**src/rtl/axis_pkt_sink.sv**
```systemverilog
// ---------------------------------------------------------------------------
// axis_pkt_sink
//
// AXI-Stream receiving endpoint. Accepts packets beat by beat, measures each
// one (beat count and valid-byte count from tkeep), checks tkeep legality and
// emits exactly one status record per packet on a valid/ready status port.
// s_tdata is accepted but never stored.
//
// Handshakes (both ports): a transfer happens on a rising aclk edge where
// valid and ready are both 1. A producer holds valid and payload until the
// transfer. ready never depends on the same port's valid.
//
// Backpressure toward the stream producer comes only from a status record
// that has not yet been consumed. The same rule blocks non-last beats too,
// which keeps s_tready a function of registers and stat_ready only.
//
// Optional feature (compile-time macro AXIS_PKT_SINK_THROTTLE_EN):
//   when defined, a 16-bit Fibonacci LFSR (taps 16,14,13,11) advances every
//   cycle after reset and s_tready is additionally gated by lfsr[0] to stress
//   producer backpressure. When undefined, no LFSR exists and LFSR_SEED is
//   unused.
//
// Parameters:
//   DATA_WIDTH : tdata width in bits (multiple of 8, >= 8)
//   MAX_BEATS  : largest legal packet length in beats; counters saturate here
//   LFSR_SEED  : non-zero throttle LFSR seed (throttle build only)
//
// Ports:
//   aclk          in   clock, rising edge
//   aresetn       in   asynchronous active-low reset
//   s_tvalid      in   beat valid
//   s_tready      out  sink ready
//   s_tdata       in   payload (ignored)
//   s_tkeep       in   byte enables
//   s_tlast       in   final beat of packet
//   stat_valid    out  status record pending
//   stat_ready    in   status consumer ready
//   stat_beats    out  accepted beats of the packet (saturated at MAX_BEATS)
//   stat_bytes    out  sum of popcount(tkeep) over the counted beats
//   stat_err_keep out  tkeep violation seen in the packet
//   stat_err_ovf  out  packet exceeded MAX_BEATS
// ---------------------------------------------------------------------------
module axis_pkt_sink #(
    parameter int          DATA_WIDTH = 64,
    parameter int          MAX_BEATS  = 1024,
    parameter logic [15:0] LFSR_SEED  = 16'hACE1,
    localparam int         KW         = DATA_WIDTH / 8,
    localparam int         BW         = $clog2(MAX_BEATS + 1),
    localparam int         YW         = $clog2(MAX_BEATS * DATA_WIDTH / 8 + 1)
) (
    input  logic                  aclk,
    input  logic                  aresetn,
    input  logic                  s_tvalid,
    output logic                  s_tready,
    input  logic [DATA_WIDTH-1:0] s_tdata,
    input  logic [KW-1:0]         s_tkeep,
    input  logic                  s_tlast,
    output logic                  stat_valid,
    input  logic                  stat_ready,
    output logic [BW-1:0]         stat_beats,
    output logic [YW-1:0]         stat_bytes,
    output logic                  stat_err_keep,
    output logic                  stat_err_ovf
);

    // -----------------------------------------------------------------------
    // State
    // -----------------------------------------------------------------------
    // live_q holds s_tready low until the first edge after reset release.
    logic          live_q;

    // Running per-packet accumulators.
    logic [BW-1:0] beat_cnt_q,     beat_cnt_d;
    logic [YW-1:0] byte_cnt_q,     byte_cnt_d;
    logic          err_keep_acc_q, err_keep_acc_d;
    logic          ovf_acc_q,      ovf_acc_d;

    // Status record register.
    logic          stat_valid_q,    stat_valid_d;
    logic [BW-1:0] stat_beats_q,    stat_beats_d;
    logic [YW-1:0] stat_bytes_q,    stat_bytes_d;
    logic          stat_err_keep_q, stat_err_keep_d;
    logic          stat_err_ovf_q,  stat_err_ovf_d;

    // -----------------------------------------------------------------------
    // Helpers
    // -----------------------------------------------------------------------
    function automatic logic [YW-1:0] popcount(input logic [KW-1:0] v);
        logic [YW-1:0] c;
        c = '0;
        for (int i = 0; i < KW; i++) begin
            c = c + YW'(v[i]);
        end
        return c;
    endfunction

    // The payload is not stored; fold it into a sink so it is not dangling.
    logic unused_tdata;
    assign unused_tdata = ^s_tdata;

    // -----------------------------------------------------------------------
    // Optional throttle LFSR
    // -----------------------------------------------------------------------
    logic throttle_ok;

`ifdef AXIS_PKT_SINK_THROTTLE_EN
    logic [15:0] lfsr_q;
    logic        lfsr_fb;

    // Taps 16,14,13,11 in 1-based numbering map to bits 15,13,12,10.
    assign lfsr_fb     = lfsr_q[15] ^ lfsr_q[13] ^ lfsr_q[12] ^ lfsr_q[10];
    assign throttle_ok = lfsr_q[0];

    always_ff @(posedge aclk or negedge aresetn) begin
        if (!aresetn) begin
            lfsr_q <= LFSR_SEED;
        end else begin
            lfsr_q <= {lfsr_q[14:0], lfsr_fb};
        end
    end
`else
    logic [15:0] unused_lfsr_seed;
    assign unused_lfsr_seed = LFSR_SEED;
    assign throttle_ok      = 1'b1;
`endif

    // -----------------------------------------------------------------------
    // Stream side
    // -----------------------------------------------------------------------
    // The stream may advance whenever the status slot is empty or is being
    // emptied in this same cycle.
    assign s_tready = live_q & (~stat_valid_q | stat_ready) & throttle_ok;

    logic          xfer;
    logic          last_xfer;
    logic [KW-1:0] keep_inc;
    logic          keep_full;
    logic          keep_contig;
    logic          keep_bad;
    logic          room;
    logic [BW-1:0] pkt_beats;
    logic [YW-1:0] pkt_bytes;
    logic          pkt_err_keep;
    logic          pkt_err_ovf;

    always_comb begin
        xfer      = s_tvalid & s_tready;
        last_xfer = xfer & s_tlast;

        // A contiguous-from-byte-0 mask 2^k-1 has no bit in common with
        // itself plus one; zero is excluded explicitly.
        keep_inc    = s_tkeep + KW'(1);
        keep_full   = &s_tkeep;
        keep_contig = (s_tkeep != '0) && ((s_tkeep & keep_inc) == '0);
        keep_bad    = s_tlast ? ~keep_contig : ~keep_full;

        // Packet totals including the beat currently on the bus. Once the
        // beat limit is reached the counts freeze and the overflow flag
        // sticks, but keep errors are still recorded for every beat.
        room         = beat_cnt_q < BW'(MAX_BEATS);
        pkt_beats    = room ? beat_cnt_q + BW'(1)         : beat_cnt_q;
        pkt_bytes    = room ? byte_cnt_q + popcount(s_tkeep) : byte_cnt_q;
        pkt_err_keep = err_keep_acc_q | keep_bad;
        pkt_err_ovf  = ovf_acc_q | ~room;
    end

    // -----------------------------------------------------------------------
    // Next-state: running counters
    // -----------------------------------------------------------------------
    always_comb begin
        beat_cnt_d     = beat_cnt_q;
        byte_cnt_d     = byte_cnt_q;
        err_keep_acc_d = err_keep_acc_q;
        ovf_acc_d      = ovf_acc_q;

        if (xfer) begin
            if (s_tlast) begin
                // Totals move to the status register; start the next packet.
                beat_cnt_d     = '0;
                byte_cnt_d     = '0;
                err_keep_acc_d = 1'b0;
                ovf_acc_d      = 1'b0;
            end else begin
                beat_cnt_d     = pkt_beats;
                byte_cnt_d     = pkt_bytes;
                err_keep_acc_d = pkt_err_keep;
                ovf_acc_d      = pkt_err_ovf;
            end
        end
    end

    // -----------------------------------------------------------------------
    // Next-state: status record
    // -----------------------------------------------------------------------
    always_comb begin
        stat_valid_d    = stat_valid_q;
        stat_beats_d    = stat_beats_q;
        stat_bytes_d    = stat_bytes_q;
        stat_err_keep_d = stat_err_keep_q;
        stat_err_ovf_d  = stat_err_ovf_q;

        if (stat_valid_q && stat_ready) begin
            stat_valid_d = 1'b0;
        end

        // A last transfer in the same cycle as a consume wins: the new record
        // replaces the one being consumed and the slot stays full.
        if (last_xfer) begin
            stat_valid_d    = 1'b1;
            stat_beats_d    = pkt_beats;
            stat_bytes_d    = pkt_bytes;
            stat_err_keep_d = pkt_err_keep;
            stat_err_ovf_d  = pkt_err_ovf;
        end
    end

    // -----------------------------------------------------------------------
    // Registers
    // -----------------------------------------------------------------------
    always_ff @(posedge aclk or negedge aresetn) begin
        if (!aresetn) begin
            live_q          <= 1'b0;
            beat_cnt_q      <= '0;
            byte_cnt_q      <= '0;
            err_keep_acc_q  <= 1'b0;
            ovf_acc_q       <= 1'b0;
            stat_valid_q    <= 1'b0;
            stat_beats_q    <= '0;
            stat_bytes_q    <= '0;
            stat_err_keep_q <= 1'b0;
            stat_err_ovf_q  <= 1'b0;
        end else begin
            live_q          <= 1'b1;
            beat_cnt_q      <= beat_cnt_d;
            byte_cnt_q      <= byte_cnt_d;
            err_keep_acc_q  <= err_keep_acc_d;
            ovf_acc_q       <= ovf_acc_d;
            stat_valid_q    <= stat_valid_d;
            stat_beats_q    <= stat_beats_d;
            stat_bytes_q    <= stat_bytes_d;
            stat_err_keep_q <= stat_err_keep_d;
            stat_err_ovf_q  <= stat_err_ovf_d;
        end
    end

    // -----------------------------------------------------------------------
    // Outputs
    // -----------------------------------------------------------------------
    assign stat_valid    = stat_valid_q;
    assign stat_beats    = stat_beats_q;
    assign stat_bytes    = stat_bytes_q;
    assign stat_err_keep = stat_err_keep_q;
    assign stat_err_ovf  = stat_err_ovf_q;

endmodule

```
**config.mk**
```make
export PLATFORM = asap7
export DESIGN_NAME = axis_pkt_sink
export DESIGN_NICKNAME = d
export VERILOG_FILES = /design/src/rtl/axis_pkt_sink.sv
export SDC_FILE = /design/constraint.sdc
export NUM_CORES = 1
export LEC_CHECK = 0
export BUFFER_PORTS_ARGS = -buffer_cell BUFx4_ASAP7_75t_R
export CAP_MARGIN = 20
export CELL_PAD_IN_SITES_DETAIL_PLACEMENT = 0
export CELL_PAD_IN_SITES_GLOBAL_PLACEMENT = 1
export CORE_ASPECT_RATIO = 0.6
export CORE_MARGIN = 2
export CORE_UTILIZATION = 42
export CORNER = BC
export DETAILED_ROUTE_END_ITERATION = 8
export PLACE_DENSITY = 0.85
export SYNTH_ARGS = -nofsm -noshare
export SYNTH_HDL_FRONTEND = slang
export SYNTH_SLANG_ARGS = --single-unit
```
**constraint.sdc**
```tcl
# times in ps, capacitances in fF
create_clock -name aclk -period 509 [get_ports aclk]
set_input_delay 76.35 -clock aclk [delete_from_list [all_inputs] [get_ports aclk]]
set_output_delay 76.35 -clock aclk [all_outputs]
set_load 0.5 [all_outputs]
```
# --- After elaboration in Yosys (flattened, before gate mapping) ---
# Cells that the tools add are included.
word_totals:
  ff_bits: 56
  input_bits: 77
  word_cells: 47
op_classes:
  n_addsub: 10
  order_cmp: 1
  mux: 9
  bitwise: 11
  reduce_logical: 6
ops:
  columns: ["op", "count"]
  rows:
  - ["14-bit two-way mux", 2]
  - ["11-bit two-way mux", 2]
  - ["14-bit by 8-bit adder with 14-bit output", 1]
  - ["11-bit by 1-bit adder with 11-bit output, second input constant", 1]
  - ["11-bit less-than comparator, second input constant", 1]
  - ["7-bit by 1-bit adder with 8-bit output", 1]
  - ["8-bit by 1-bit adder with 8-bit output, second input constant", 1]
  - ["8-bit AND", 1]
  - ["8-bit zero test", 1]
  - ["8-bit AND reduction", 1]
  - ["8-bit nonzero test", 1]
  - ["6-bit by 1-bit adder with 7-bit output", 1]
  - ["5-bit by 1-bit adder with 6-bit output", 1]
  - ["4-bit by 1-bit adder with 5-bit output", 1]
  - ["1-bit two-way mux", 5]
  - ["3-bit by 1-bit adder with 4-bit output", 1]
  - ["1-bit NOT", 4]
  - ["2-bit by 1-bit adder with 3-bit output", 1]
  - ["1-bit AND", 3]
  - ["1-bit OR", 3]
  - ["1-bit by 1-bit adder with 2-bit output", 1]
  - ["1-bit logical AND", 2]
  - ["2-bit nonzero test", 1]

# --- Longest topological paths before layout ---
# Gate-level depths: netlist of run 1.
logic_depth:
  depth_word: 10
  ltp_mapped: 13
  mapped_depth_nobuf: 13

# --- Least setup slack after synthesis of run 1 ---
# Ideal clock, no wire load.
synth_path:
  path_kind: "input -> register"
  from: "in s_tkeep[1]"
  to: "reg stat_bytes_q[6] (netlist: stat_bytes[6])"
  setup_time_ps: 14.7
  arrival_time_ps: 457.5
  required_ps: 494.3
  slack_ps: 36.8
  cell_stages: 13
  path_cell_list: "INVx1 -> FAx1 -> FAx1 -> INVx1 -> FAx1 -> FAx1 -> INVx1 -> FAx1 -> INVx1 -> MAJx2 -> OR5x1 -> XOR2x2 -> AO21x1"
synth_via:
  elab_chain_cells: 9
synth_lines:
  columns: ["element", "line", "rtl"]
  rows:
  - ["start: declaration", "56", "input logic [KW-1:0] s_tkeep,"]
  - ["1-bit by 1-bit adder with 2-bit output", "92", "c = c + YW'(v[i]);"]
  - ["2-bit by 1-bit adder with 3-bit output", "92", null]
  - ["3-bit by 1-bit adder with 4-bit output", "92", null]
  - ["4-bit by 1-bit adder with 5-bit output", "92", null]
  - ["5-bit by 1-bit adder with 6-bit output", "92", null]
  - ["6-bit by 1-bit adder with 7-bit output", "92", null]
  - ["7-bit by 1-bit adder with 8-bit output", "92", null]
  - ["14-bit by 8-bit adder with 14-bit output", "162", "pkt_bytes = room ? byte_cnt_q + popcount(s_tkeep) : byte_cnt_q;"]
  - ["14-bit two-way mux", "162", null]
  - ["end signal: assignment", "240", "stat_bytes_q <= stat_bytes_d;"]
  - ["end: declaration", "81", "logic [YW-1:0] stat_bytes_q, stat_bytes_d;"]
# Every way passes these cells.
# A chain may end at the register's enable or synchronous reset.

# --- Final worst setup path of run 1 ---
# Same ends and word-level chain as after synthesis.

==> impl_metrics.py, run 1 <==
metrics = {
    "drt": {
        "via_count": 3562,
        "wl_m3_um": 449,
        "final_antenna_net_count": 0,
        "vias_per_cell": 6.89,
        "wire_per_inst_um": 1.93,
        "drc": 0,
        "routed_wl_um": 999,
        "m4WireLength_um": 97,
        "wl_m2_um": 443,
        "drt_iter0_markers": 68,
        "first_pass_iters": 3,
    },
    "grt": {
        "grt_max_degree": 57,
        "grt.total_usage": 0.0530,
        "overflow": 0,
        "grt_pass1_vias": 3270,
        "grt_pass1_wl_um": 1660,
    },
    "clock_tree": {
        "cts_resized": 0,
        "clk_path_buf_depth": 2,
        "cts_tree": "built",
        "htree_levels": 2,
        "cts_hold_buf": 0,
        "clkTransAtPathRegs_ps": 23,
        "numCtsBuffers": 5,
        "clock-sinks": 56,
        "cts_setup_buffers": 0,
        "clockRootBuffer": "BUFx4",
        "clock_latency_ps": 46,
    },
    "sta": {
        "final.min_clock_period_ps": 481,
        "max_freq_ghz": 2.08,
        "post-route-period-util": 0.945,
        "hold_viol": 0,
        "rsz0062_at_grt": "no",
        "holdWs_ps": 39.0,
        "relSlewSlack": 0.416,
        "setup_viol": 0,
        "finalMaxSlewViolations": 0,
        "fin_skew_ps": 3.57,
        "max_slew.worst_pin.slew_ps": 187,
    },
    "cells_and_area": {
        "instances_no_fill": 517,
        "nFillCells": 595,
        "final_cell_mix": "58 x INVx1, 57 x TIEHIx1, 56 x DFFASRHQNx1, 46 x BUFx4, 32 x AO21x1",
        "finish.utilization": 0.502,
        "fin_area_um2": 59.5,
        "finalNetCount": 536,
        "n_antenna_cell": 0,
        "final_common_cell": "INVx1",
        "regArea_um2": 21.2,
        "multi_input_area_um2": 25.4,
        "area_growth_pct": 16.4,
        "drive_gt1_frac": 0.277,
    },
    "yosys": {
        "synth-async-reset-ratio": 1.00,
        "ys_seq_elements": 56,
        "netlist_area_um2": 51.1,
        "synth_simple_gate_area_frac": 0.184,
        "synth_seq_area_share": 0.415,
        "synth_compound_area_frac": 0.241,
        "synthAdderAreaFrac": 0.0277,
        "syn_inst": 364,
        "synth-xor-area-share": 0.0439,
        "synth-warning-count": 1,
        "synth.avg_cell_area_um2": 0.140,
        "synth-main-ff-cell": "DFFASRHQNx1",
        "ys_types": 38,
        "synth_comb_area_leader": "compound AO/OA/AOI/OAI gates",
    },
    "floorplanning": {
        "fp.dieArea_um2": 229,
        "pin_count": 106,
        "fp.dieW_um": 18.2,
        "die_h_um": 12.5,
        "coreArea_um2": 118,
        "initial_utilization": 0.432,
        "rows": 31,
    },
    "pwr": {
        "p_per_area_nw_per_um2": 11800,
        "pwr-share-clk": 0.137,
        "pwr-share-seq": 0.380,
        "power_switching_w": 0.000256,
        "p_comb_frac": 0.482,
        "power_w": 0.000702,
        "ir_drop_uv": 3150,
        "p_int_w": 0.000446,
        "leakagePower_nw": 29.1,
        "p_sw_frac": 0.365,
    },
    "job": {
        "drv_cap": 0,
    },
    "critical_path": {
        "worstSetupStartpointType": "input pin",
        "worstSetupPathType": "input pin to flop",
        "crit_arrival_ps": 513,
        "required_ps": 541,
        "crit_fanout": 8,
        "end_kind": "flop",
    },
    "worst_hold_path": {
        "min_path_type": "flop to flop",
    },
    "placement": {
        "place_area_um2": 58.6,
        "io_buffers": 41,
        "dp_hpwl_um": 713,
        "gp_congestion": 0.544,
        "dp.cells": 509,
    },
    "outcome": {
        "status": "complete, no violations",
    },
}
## worst paths after layout
| kind | from | to | slack [ps] | depth (start not counted) |
|---|---|---|---|---|
| max in group asynchronous | aresetn | stat_bytes[2] | 433 | 1 |
| max | s_tkeep[1] | stat_bytes[6] | 28 | 14 |
| min in group asynchronous | aresetn | stat_beats[5] | 43 | 1 |
| max reg2reg | byte_cnt_q[0] | stat_bytes[6] | 107 | 12 |
| min reg2reg | err_keep_acc_q | err_keep_acc_q | 39 | 1 |
| min | err_keep_acc_q | err_keep_acc_q | 39 | 1 |
## power by group through the flow
stage | logic, W | clock network (W) | registers (W)
final | 0.000339 | 0.0000964 | 0.000267
after CTS | 0.000341 | 0.0000976 | 0.000267
after floorplan | 0.000272 | 0 | 0.000252
after global routing | 0.000357 | 0.000102 | 0.000271
after global placement | 0.000336 | 0 | 0.000271
after detailed placement | 0.000340 | 0 | 0.000272
## area by class of cell
class                      count  share of cell area
multi-input combinational    225               0.426
tap                           62              0.0304
clock inverter                 2             0.00270
tie                           57              0.0419
inverter                      59              0.0446
timing repair buffer          50              0.0846
sequential                    56               0.357
clock buffer                   6              0.0125
## critical path, cell delays in order
cell	delay (ps)
BUFx4	16
INVx1	14
FAx1	76
FAx1	64
INVx1	13
FAx1	60
FAx1	28
INVx1	18
FAx1	23
INVx1	13
MAJx2	28
OR5x1	43
XOR2x2	28
AO21x1	13
## per-stage QoR
| stage | setup slack (ps) | TNS [ps] |
|---|---|---|
| after detailed placement | -16.3 | -94.5 |
| after CTS | 31.0 | 0 |
| after floorplan | 36.8 | 0 |
| final | 28.0 | 0 |
| after global routing | 12.8 | 0 |
| after global placement | -13.8 | -60.4 |
## logic make-up after synthesis
| family | count (synthesis) |
|---|---|
| flops | 56 |
| simple gates | 101 |
| compound gates | 102 |
| fa+ha+maj | 8 |
| buf+inv | 82 |
| other cells | 1 |
| xor+xnor | 14 |
## registers in the layout, summed over array words and instances (netlist names)
register        count
stat_beats         11
err_keep_acc_q      1
stat_err_ovf        1
stat_bytes         14
beat_cnt_q         11
stat_valid          1
ovf_acc_q           1
byte_cnt_q         14
stat_err_keep       1
live_q              1
## cells in the mapped netlist (7+ instances only)
| cell | count | area, um^2 |
|---|---|---|
| INVx1 | 58 | 2.54 |
| DFFASRHQNx1 | 56 | 21.2 |
| AO21x1 | 32 | 2.80 |
| AND2x2 | 23 | 2.01 |
| BUFx2 | 21 | 1.53 |
| OAI21x1 | 17 | 1.98 |
| OR3x1 | 15 | 1.31 |
| OA21x2 | 14 | 1.43 |
| AND3x1 | 13 | 1.14 |
| NAND2x1 | 13 | 1.14 |
| AND4x1 | 12 | 1.22 |
| AOI211x1 | 11 | 1.92 |
| NOR2x1 | 9 | 0.787 |
| XOR2x2 | 8 | 1.28 |
| AOI21x1 | 7 | 0.816 |
| OR4x1 | 7 | 0.714 |
## per-layer routing
metal,share of wire,GRT usage,up-vias
M1,-,-,1345
M2,0.44,0.137,2007
M3,0.45,0.0949,190
M4,0.097,0.0204,20
M5,0.0080,0.00591,0
M6,0,0,0
M7,0,0,-
Power figures use the tool's default switching activity.
==> run 2, diff against run 1 <==
--- a/config.mk
+++ b/config.mk
@@ -14,7 +14,7 @@
 export CORE_UTILIZATION = 42
 export CORNER = BC
 export DETAILED_ROUTE_END_ITERATION = 8
-export PLACE_DENSITY = 0.85
+export PLACE_DENSITY = 0.88
 export SYNTH_ARGS = -nofsm -noshare
 export SYNTH_HDL_FRONTEND = slang
 export SYNTH_SLANG_ARGS = --single-unit
==> run 2 against run 1 <==
Net effect: clock power fell by 4.5%; utilization rose by 0.18 points; critical path type unchanged; first-iteration DRC count rose by 91%; critical endpoint unchanged; final cell count rose by 0.58%; global-route usage rose by 0.23 points; register-to-register slack barely moved; sequential share of layout area fell by 0.13 points; count of clock-buffer cells in the layout did not move; largest cell class unchanged.
==> impl_metrics.py, run 2 (synthesis results as in run 1) <==
metrics = {
    "floorplanning": {
        "pin_count": 106,
        "fp.dieW_um": 18.2,
        "fp.dieArea_um2": 229,
        "rows": 31,
        "initial_utilization": 0.432,
        "coreArea_um2": 118,
        "die_h_um": 12.5,
    },
    "clock_tree": {
        "cts_setup_buffers": 0,
        "clkTransAtPathRegs_ps": 23,
        "clock_latency_ps": 46,
        "clock-sinks": 56,
        "htree_levels": 2,
        "cts_tree": "built",
        "clk_path_buf_depth": 2,
        "clockRootBuffer": "BUFx4",
        "numCtsBuffers": 5,
        "cts_resized": 0,
        "cts_hold_buf": 0,
    },
    "grt": {
        "grt_pass1_wl_um": 1720,
        "grt.total_usage": 0.0553,
        "grt_util_m2": 0.137,
        "top_usage_layer": "M2",
        "overflow": 0,
        "use_m3": 0.102,
        "grt_max_degree": 57,
        "globalRoutem4Util": 0.0248,
        "grt_pass1_vias": 3433,
    },
    "job": {
        "drv_cap": 0,
    },
    "critical_path": {
        "crit_arrival_ps": 512,
        "end_kind": "flop",
        "required_ps": 542,
        "worstSetupStartpointType": "input pin",
        "critPathMaxStageDelay_ps": 74,
        "cp_top_family": "adder cells",
        "slowest_stage": "FAx1",
        "cp_cell_sequence": "BUFx4 > INVx1 > FAx1 > FAx1 > INVx1 > FAx1 > FAx1 > INVx1 > FAx1 > INVx1 > MAJx2 > OR5x1 > XOR2x2 > AO21x1",
        "crit_fanout": 8,
        "worstSetupPathType": "input pin to flop",
        "path_buf_inv": 5,
        "crit_top_cell": "FAx1",
    },
    "sta": {
        "hold_viol": 0,
        "relSlewSlack": 0.582,
        "finalMaxSlewViolations": 0,
        "post-route-period-util": 0.942,
        "setup_viol": 0,
        "final.min_clock_period_ps": 480,
        "fin_setup_tns_ps": 0,
        "fin_skew_ps": 3.29,
        "max_freq_ghz": 2.09,
        "rsz0062_at_grt": "no",
        "max_slew.worst_pin.slew_ps": 134,
    },
    "drt": {
        "first_pass_iters": 4,
        "drc": 0,
        "routed_wl_um": 1040,
        "wl_m2_um": 456,
        "wl_m3_um": 475,
        "vias_per_cell": 6.95,
        "wire_per_inst_um": 2.00,
        "m4WireLength_um": 100,
        "drt_iter0_markers": 130,
        "final_antenna_net_count": 0,
        "via_count": 3612,
    },
    "cells_and_area": {
        "nFillCells": 639,
        "regArea_um2": 21.2,
        "drive_gt1_frac": 0.282,
        "area_growth_pct": 16.8,
        "n_antenna_cell": 0,
        "multi_input_area_um2": 25.4,
        "finish.utilization": 0.504,
        "finalNetCount": 539,
        "final_cell_mix": "58 x INVx1, 57 x TIEHIx1, 56 x DFFASRHQNx1, 46 x BUFx4, 32 x AO21x1",
        "final_common_cell": "INVx1",
        "fin_area_um2": 59.7,
    },
    "pwr": {
        "ir_drop_uv": 3070,
        "leakagePower_nw": 29.4,
        "p_per_area_nw_per_um2": 11700,
    },
    "placement": {
        "io_buffers": 41,
        "place_area_um2": 58.8,
        "gp_congestion": 0.543,
        "dp_hpwl_um": 760,
    },
    "worst_hold_path": {
        "min_path_type": "flop to flop",
    },
    "outcome": {
        "status": "complete, no violations",
    },
}
-- run 2: cell count changes in the layout (fill, tap and decap cells not counted) --
cell	delta
INVx5	+1
INVx4	-1
BUFx3	+3
BUFx12	-1
BUFx8	+1
-- run 2: power breakdown --
part           leakage (nW)  switching (W)   total, W  internal [W]
Sequential             6.42      0.0000544   0.000268      0.000213
Combinational          22.3       0.000147   0.000340      0.000193
Clock                 0.663      0.0000566  0.0000921     0.0000355
-- run 2: path summary, 6_finish.rpt --
check	end	cells past startpoint	start	slack, ps
worst max-delay path	stat_bytes[6]	14	s_tkeep[1]	29
worst min-delay path	stat_beats[3]	1	stat_beats[3]	39
worst max register to register	stat_bytes[6]	12	byte_cnt_q[0]	106
worst min register to register	stat_beats[3]	1	stat_beats[3]	39
max in group asynchronous	live_q	1	aresetn	435
min in group asynchronous	stat_beats[4]	1	aresetn	47
-- run 2: layout make-up --
class	instances	share of cell area
clock buffer	6	0.0115
clock inverter	2	0.00293
inverter	59	0.0444
multi-input combinational	225	0.425
sequential	56	0.356
tap	62	0.0303
tie	57	0.0418
timing repair buffer	53	0.0886
-- run 2: metal layers --
layer  vias to the layer above  part of all wire
M6                           0                 0
M4                          22             0.096
M7                           -                 0
M1                        1351                 -
M2                        2053              0.44
M5                           0            0.0096
M3                         186              0.46
-- run 2: through the flow --
step                      setup WS, ps  std cells  power [W]  hold WS, ps
after detailed placement         -18.3        512   0.000614         38.8
after global routing              11.0        520   0.000728         40.7
after floorplan                   36.8        420   0.000525         36.7
after CTS                         30.3        520   0.000704         39.3
final                             29.4        520   0.000700         39.3
after global placement           -13.4        512   0.000607         38.2
==> run 3, diff against run 2 <==
--- a/config.mk
+++ b/config.mk
@@ -11,10 +11,11 @@
 export CELL_PAD_IN_SITES_GLOBAL_PLACEMENT = 1
 export CORE_ASPECT_RATIO = 0.6
 export CORE_MARGIN = 2
-export CORE_UTILIZATION = 42
+export CORE_UTILIZATION = 43
 export CORNER = BC
+export CTS_BUF_LIST = BUFx4_ASAP7_75t_R
 export DETAILED_ROUTE_END_ITERATION = 8
-export PLACE_DENSITY = 0.88
+export PLACE_DENSITY = 0.9
 export SYNTH_ARGS = -nofsm -noshare
 export SYNTH_HDL_FRONTEND = slang
 export SYNTH_SLANG_ARGS = --single-unit
==> run 3 against run 2 <==
Net effect: non-clock buffer count down 1; setup slack gained 2.7 ps; critical path depth unchanged; sequential cell count is the same; final cell count down 0.58%; count of clock-buffer cells in the layout shrank 1; sequential share of layout area shrank 0.16 points; clock skew increased by 0.71 ps; via count up 1.3%; design area grew 0.46%; combinational power about the same; die area shrank 1.7%; highest routed layer unchanged; critical endpoint unchanged.
==> impl_metrics.py, run 3 (synthesis results as in run 1) <==
metrics = {
    "outcome": {
        "status": "complete, no violations",
    },
    "drt": {
        "wl_m2_um": 419,
        "wire_per_inst_um": 2.01,
        "final_antenna_net_count": 0,
        "via_count": 3660,
        "routed_wl_um": 1040,
        "drt_iter0_markers": 104,
        "first_pass_iters": 3,
        "vias_per_cell": 7.08,
        "wl_m3_um": 485,
        "drc": 0,
        "m4WireLength_um": 110,
    },
    "sta": {
        "fin_skew_ps": 4.00,
        "hold_viol": 0,
        "finalMaxSlewViolations": 0,
        "post-route-period-util": 0.937,
        "rsz0062_at_grt": "no",
        "setup_viol": 0,
        "max_freq_ghz": 2.10,
        "holdWs_ps": 33.6,
        "max_slew.worst_pin.slew_ps": 148,
        "final.min_clock_period_ps": 477,
        "relSlewSlack": 0.536,
    },
    "floorplanning": {
        "pin_count": 106,
        "fp.dieW_um": 18.1,
        "rows": 30,
        "die_h_um": 12.4,
        "initial_utilization": 0.451,
        "coreArea_um2": 113,
        "fp.dieArea_um2": 225,
    },
    "cells_and_area": {
        "final_common_cell": "INVx1",
        "area_growth_pct": 17.3,
        "final_cell_mix": "58 x INVx1, 57 x TIEHIx1, 56 x DFFASRHQNx1, 46 x BUFx4, 32 x AO21x1",
        "nFillCells": 589,
        "finalNetCount": 538,
        "n_antenna_cell": 0,
        "drive_gt1_frac": 0.280,
    },
    "clock_tree": {
        "cts_resized": 0,
        "cts_hold_buf": 0,
        "cts_tree": "built",
        "cts_setup_buffers": 0,
        "numCtsBuffers": 5,
        "clockRootBuffer": "BUFx4",
        "clock_latency_ps": 47,
        "clk_path_buf_depth": 2,
        "clkTransAtPathRegs_ps": 27,
        "htree_levels": 2,
        "clock-sinks": 56,
    },
    "critical_path": {
        "crit_fanout": 8,
        "end_kind": "flop",
        "crit_arrival_ps": 511,
        "worstSetupStartpointType": "input pin",
        "worstSetupPathType": "input pin to flop",
        "required_ps": 543,
    },
    "placement": {
        "gp_congestion": 0.553,
        "dp_hpwl_um": 740,
        "io_buffers": 41,
    },
    "grt": {
        "grt_pass1_wl_um": 1680,
        "overflow": 0,
        "grt_max_degree": 57,
        "grt.total_usage": 0.0572,
        "grt_pass1_vias": 3356,
    },
    "pwr": {
        "p_per_area_nw_per_um2": 11700,
        "ir_drop_uv": 3340,
        "power_w": 0.000702,
        "leakagePower_nw": 29.3,
    },
    "job": {
        "drv_cap": 0,
    },
    "worst_hold_path": {
        "min_path_type": "input pin to asynchronous set/reset pin",
    },
}
## run 3: worst paths after layout
path / start / slack, ps / cells past startpoint / end
worst min-delay path: aresetn / 34 / 1 / stat_beats[5]
max in group asynchronous: aresetn / 425 / 1 / byte_cnt_q[5]
min in group aclk: err_keep_acc_q / 39 / 1 / err_keep_acc_q
worst min register to register: err_keep_acc_q / 39 / 1 / err_keep_acc_q
worst max-delay path: s_tkeep[1] / 32 / 14 / stat_bytes[6]
worst max register to register: byte_cnt_q[0] / 108 / 12 / stat_bytes[6]
## run 3: where the power goes
group / internal [W] / switching [W] / leakage [nW]
Sequential: 0.000213 / 0.0000547 / 6.42
Clock: 0.0000303 / 0.0000639 / 0.672
Combinational: 0.000193 / 0.000147 / 22.2
Total: 0.000436 / 0.000265 / 29.3
## run 3: area by class of cell
type                    instances  area (um^2)  share of cell area
clock buffers                   5        0.510             0.00851
clock inverters                 3        0.773              0.0129
inverters                      59         2.65              0.0442
multi-input cells             225         25.4               0.423
flip-flops and latches         56         21.2               0.354
well taps                      60         1.75              0.0292
tie cells                      57         2.49              0.0416
repair buffers                 52         5.21              0.0868
## run 3: worst max-delay path, cell delays in order
cell and delay (ps):
BUFx4 16, INVx1 12, FAx1 74, FAx1 63
INVx1 12, FAx1 60, FAx1 29, INVx1 17
FAx1 23, INVx1 13, MAJx2 28, OR5x1 43
XOR2x2 28, AO21x1 13
## run 3: through the flow
| step | TNS [ps] | util | area (um^2) | setup slack, ps | std cells |
|---|---|---|---|---|---|
| 2_1_floorplan | 0 | - | 53.6 | 36.8 | 420 |
| 3_3_place_gp | -35.0 | 0.518 | 58.7 | -12.9 | 509 |
| 3_5_place_dp | -126 | 0.518 | 58.7 | -18.6 | 509 |
| 4_1_cts | 0 | 0.529 | 60.0 | 29.9 | 517 |
| 5_1_grt | 0 | 0.529 | 60.0 | 11.9 | 517 |
| 6_report | 0 | 0.529 | 60.0 | 32.2 | 517 |
## run 3: per-layer routing
layer / GRT usage / part of all wire / vias up
M7: 0 / 0 / -
M6: 0 / 0 / 0
M5: 0.00997 / 0.022 / 0
M4: 0.0222 / 0.11 / 26
M3: 0.109 / 0.47 / 229
M2: 0.137 / 0.40 / 2056
M1: - / - / 1349
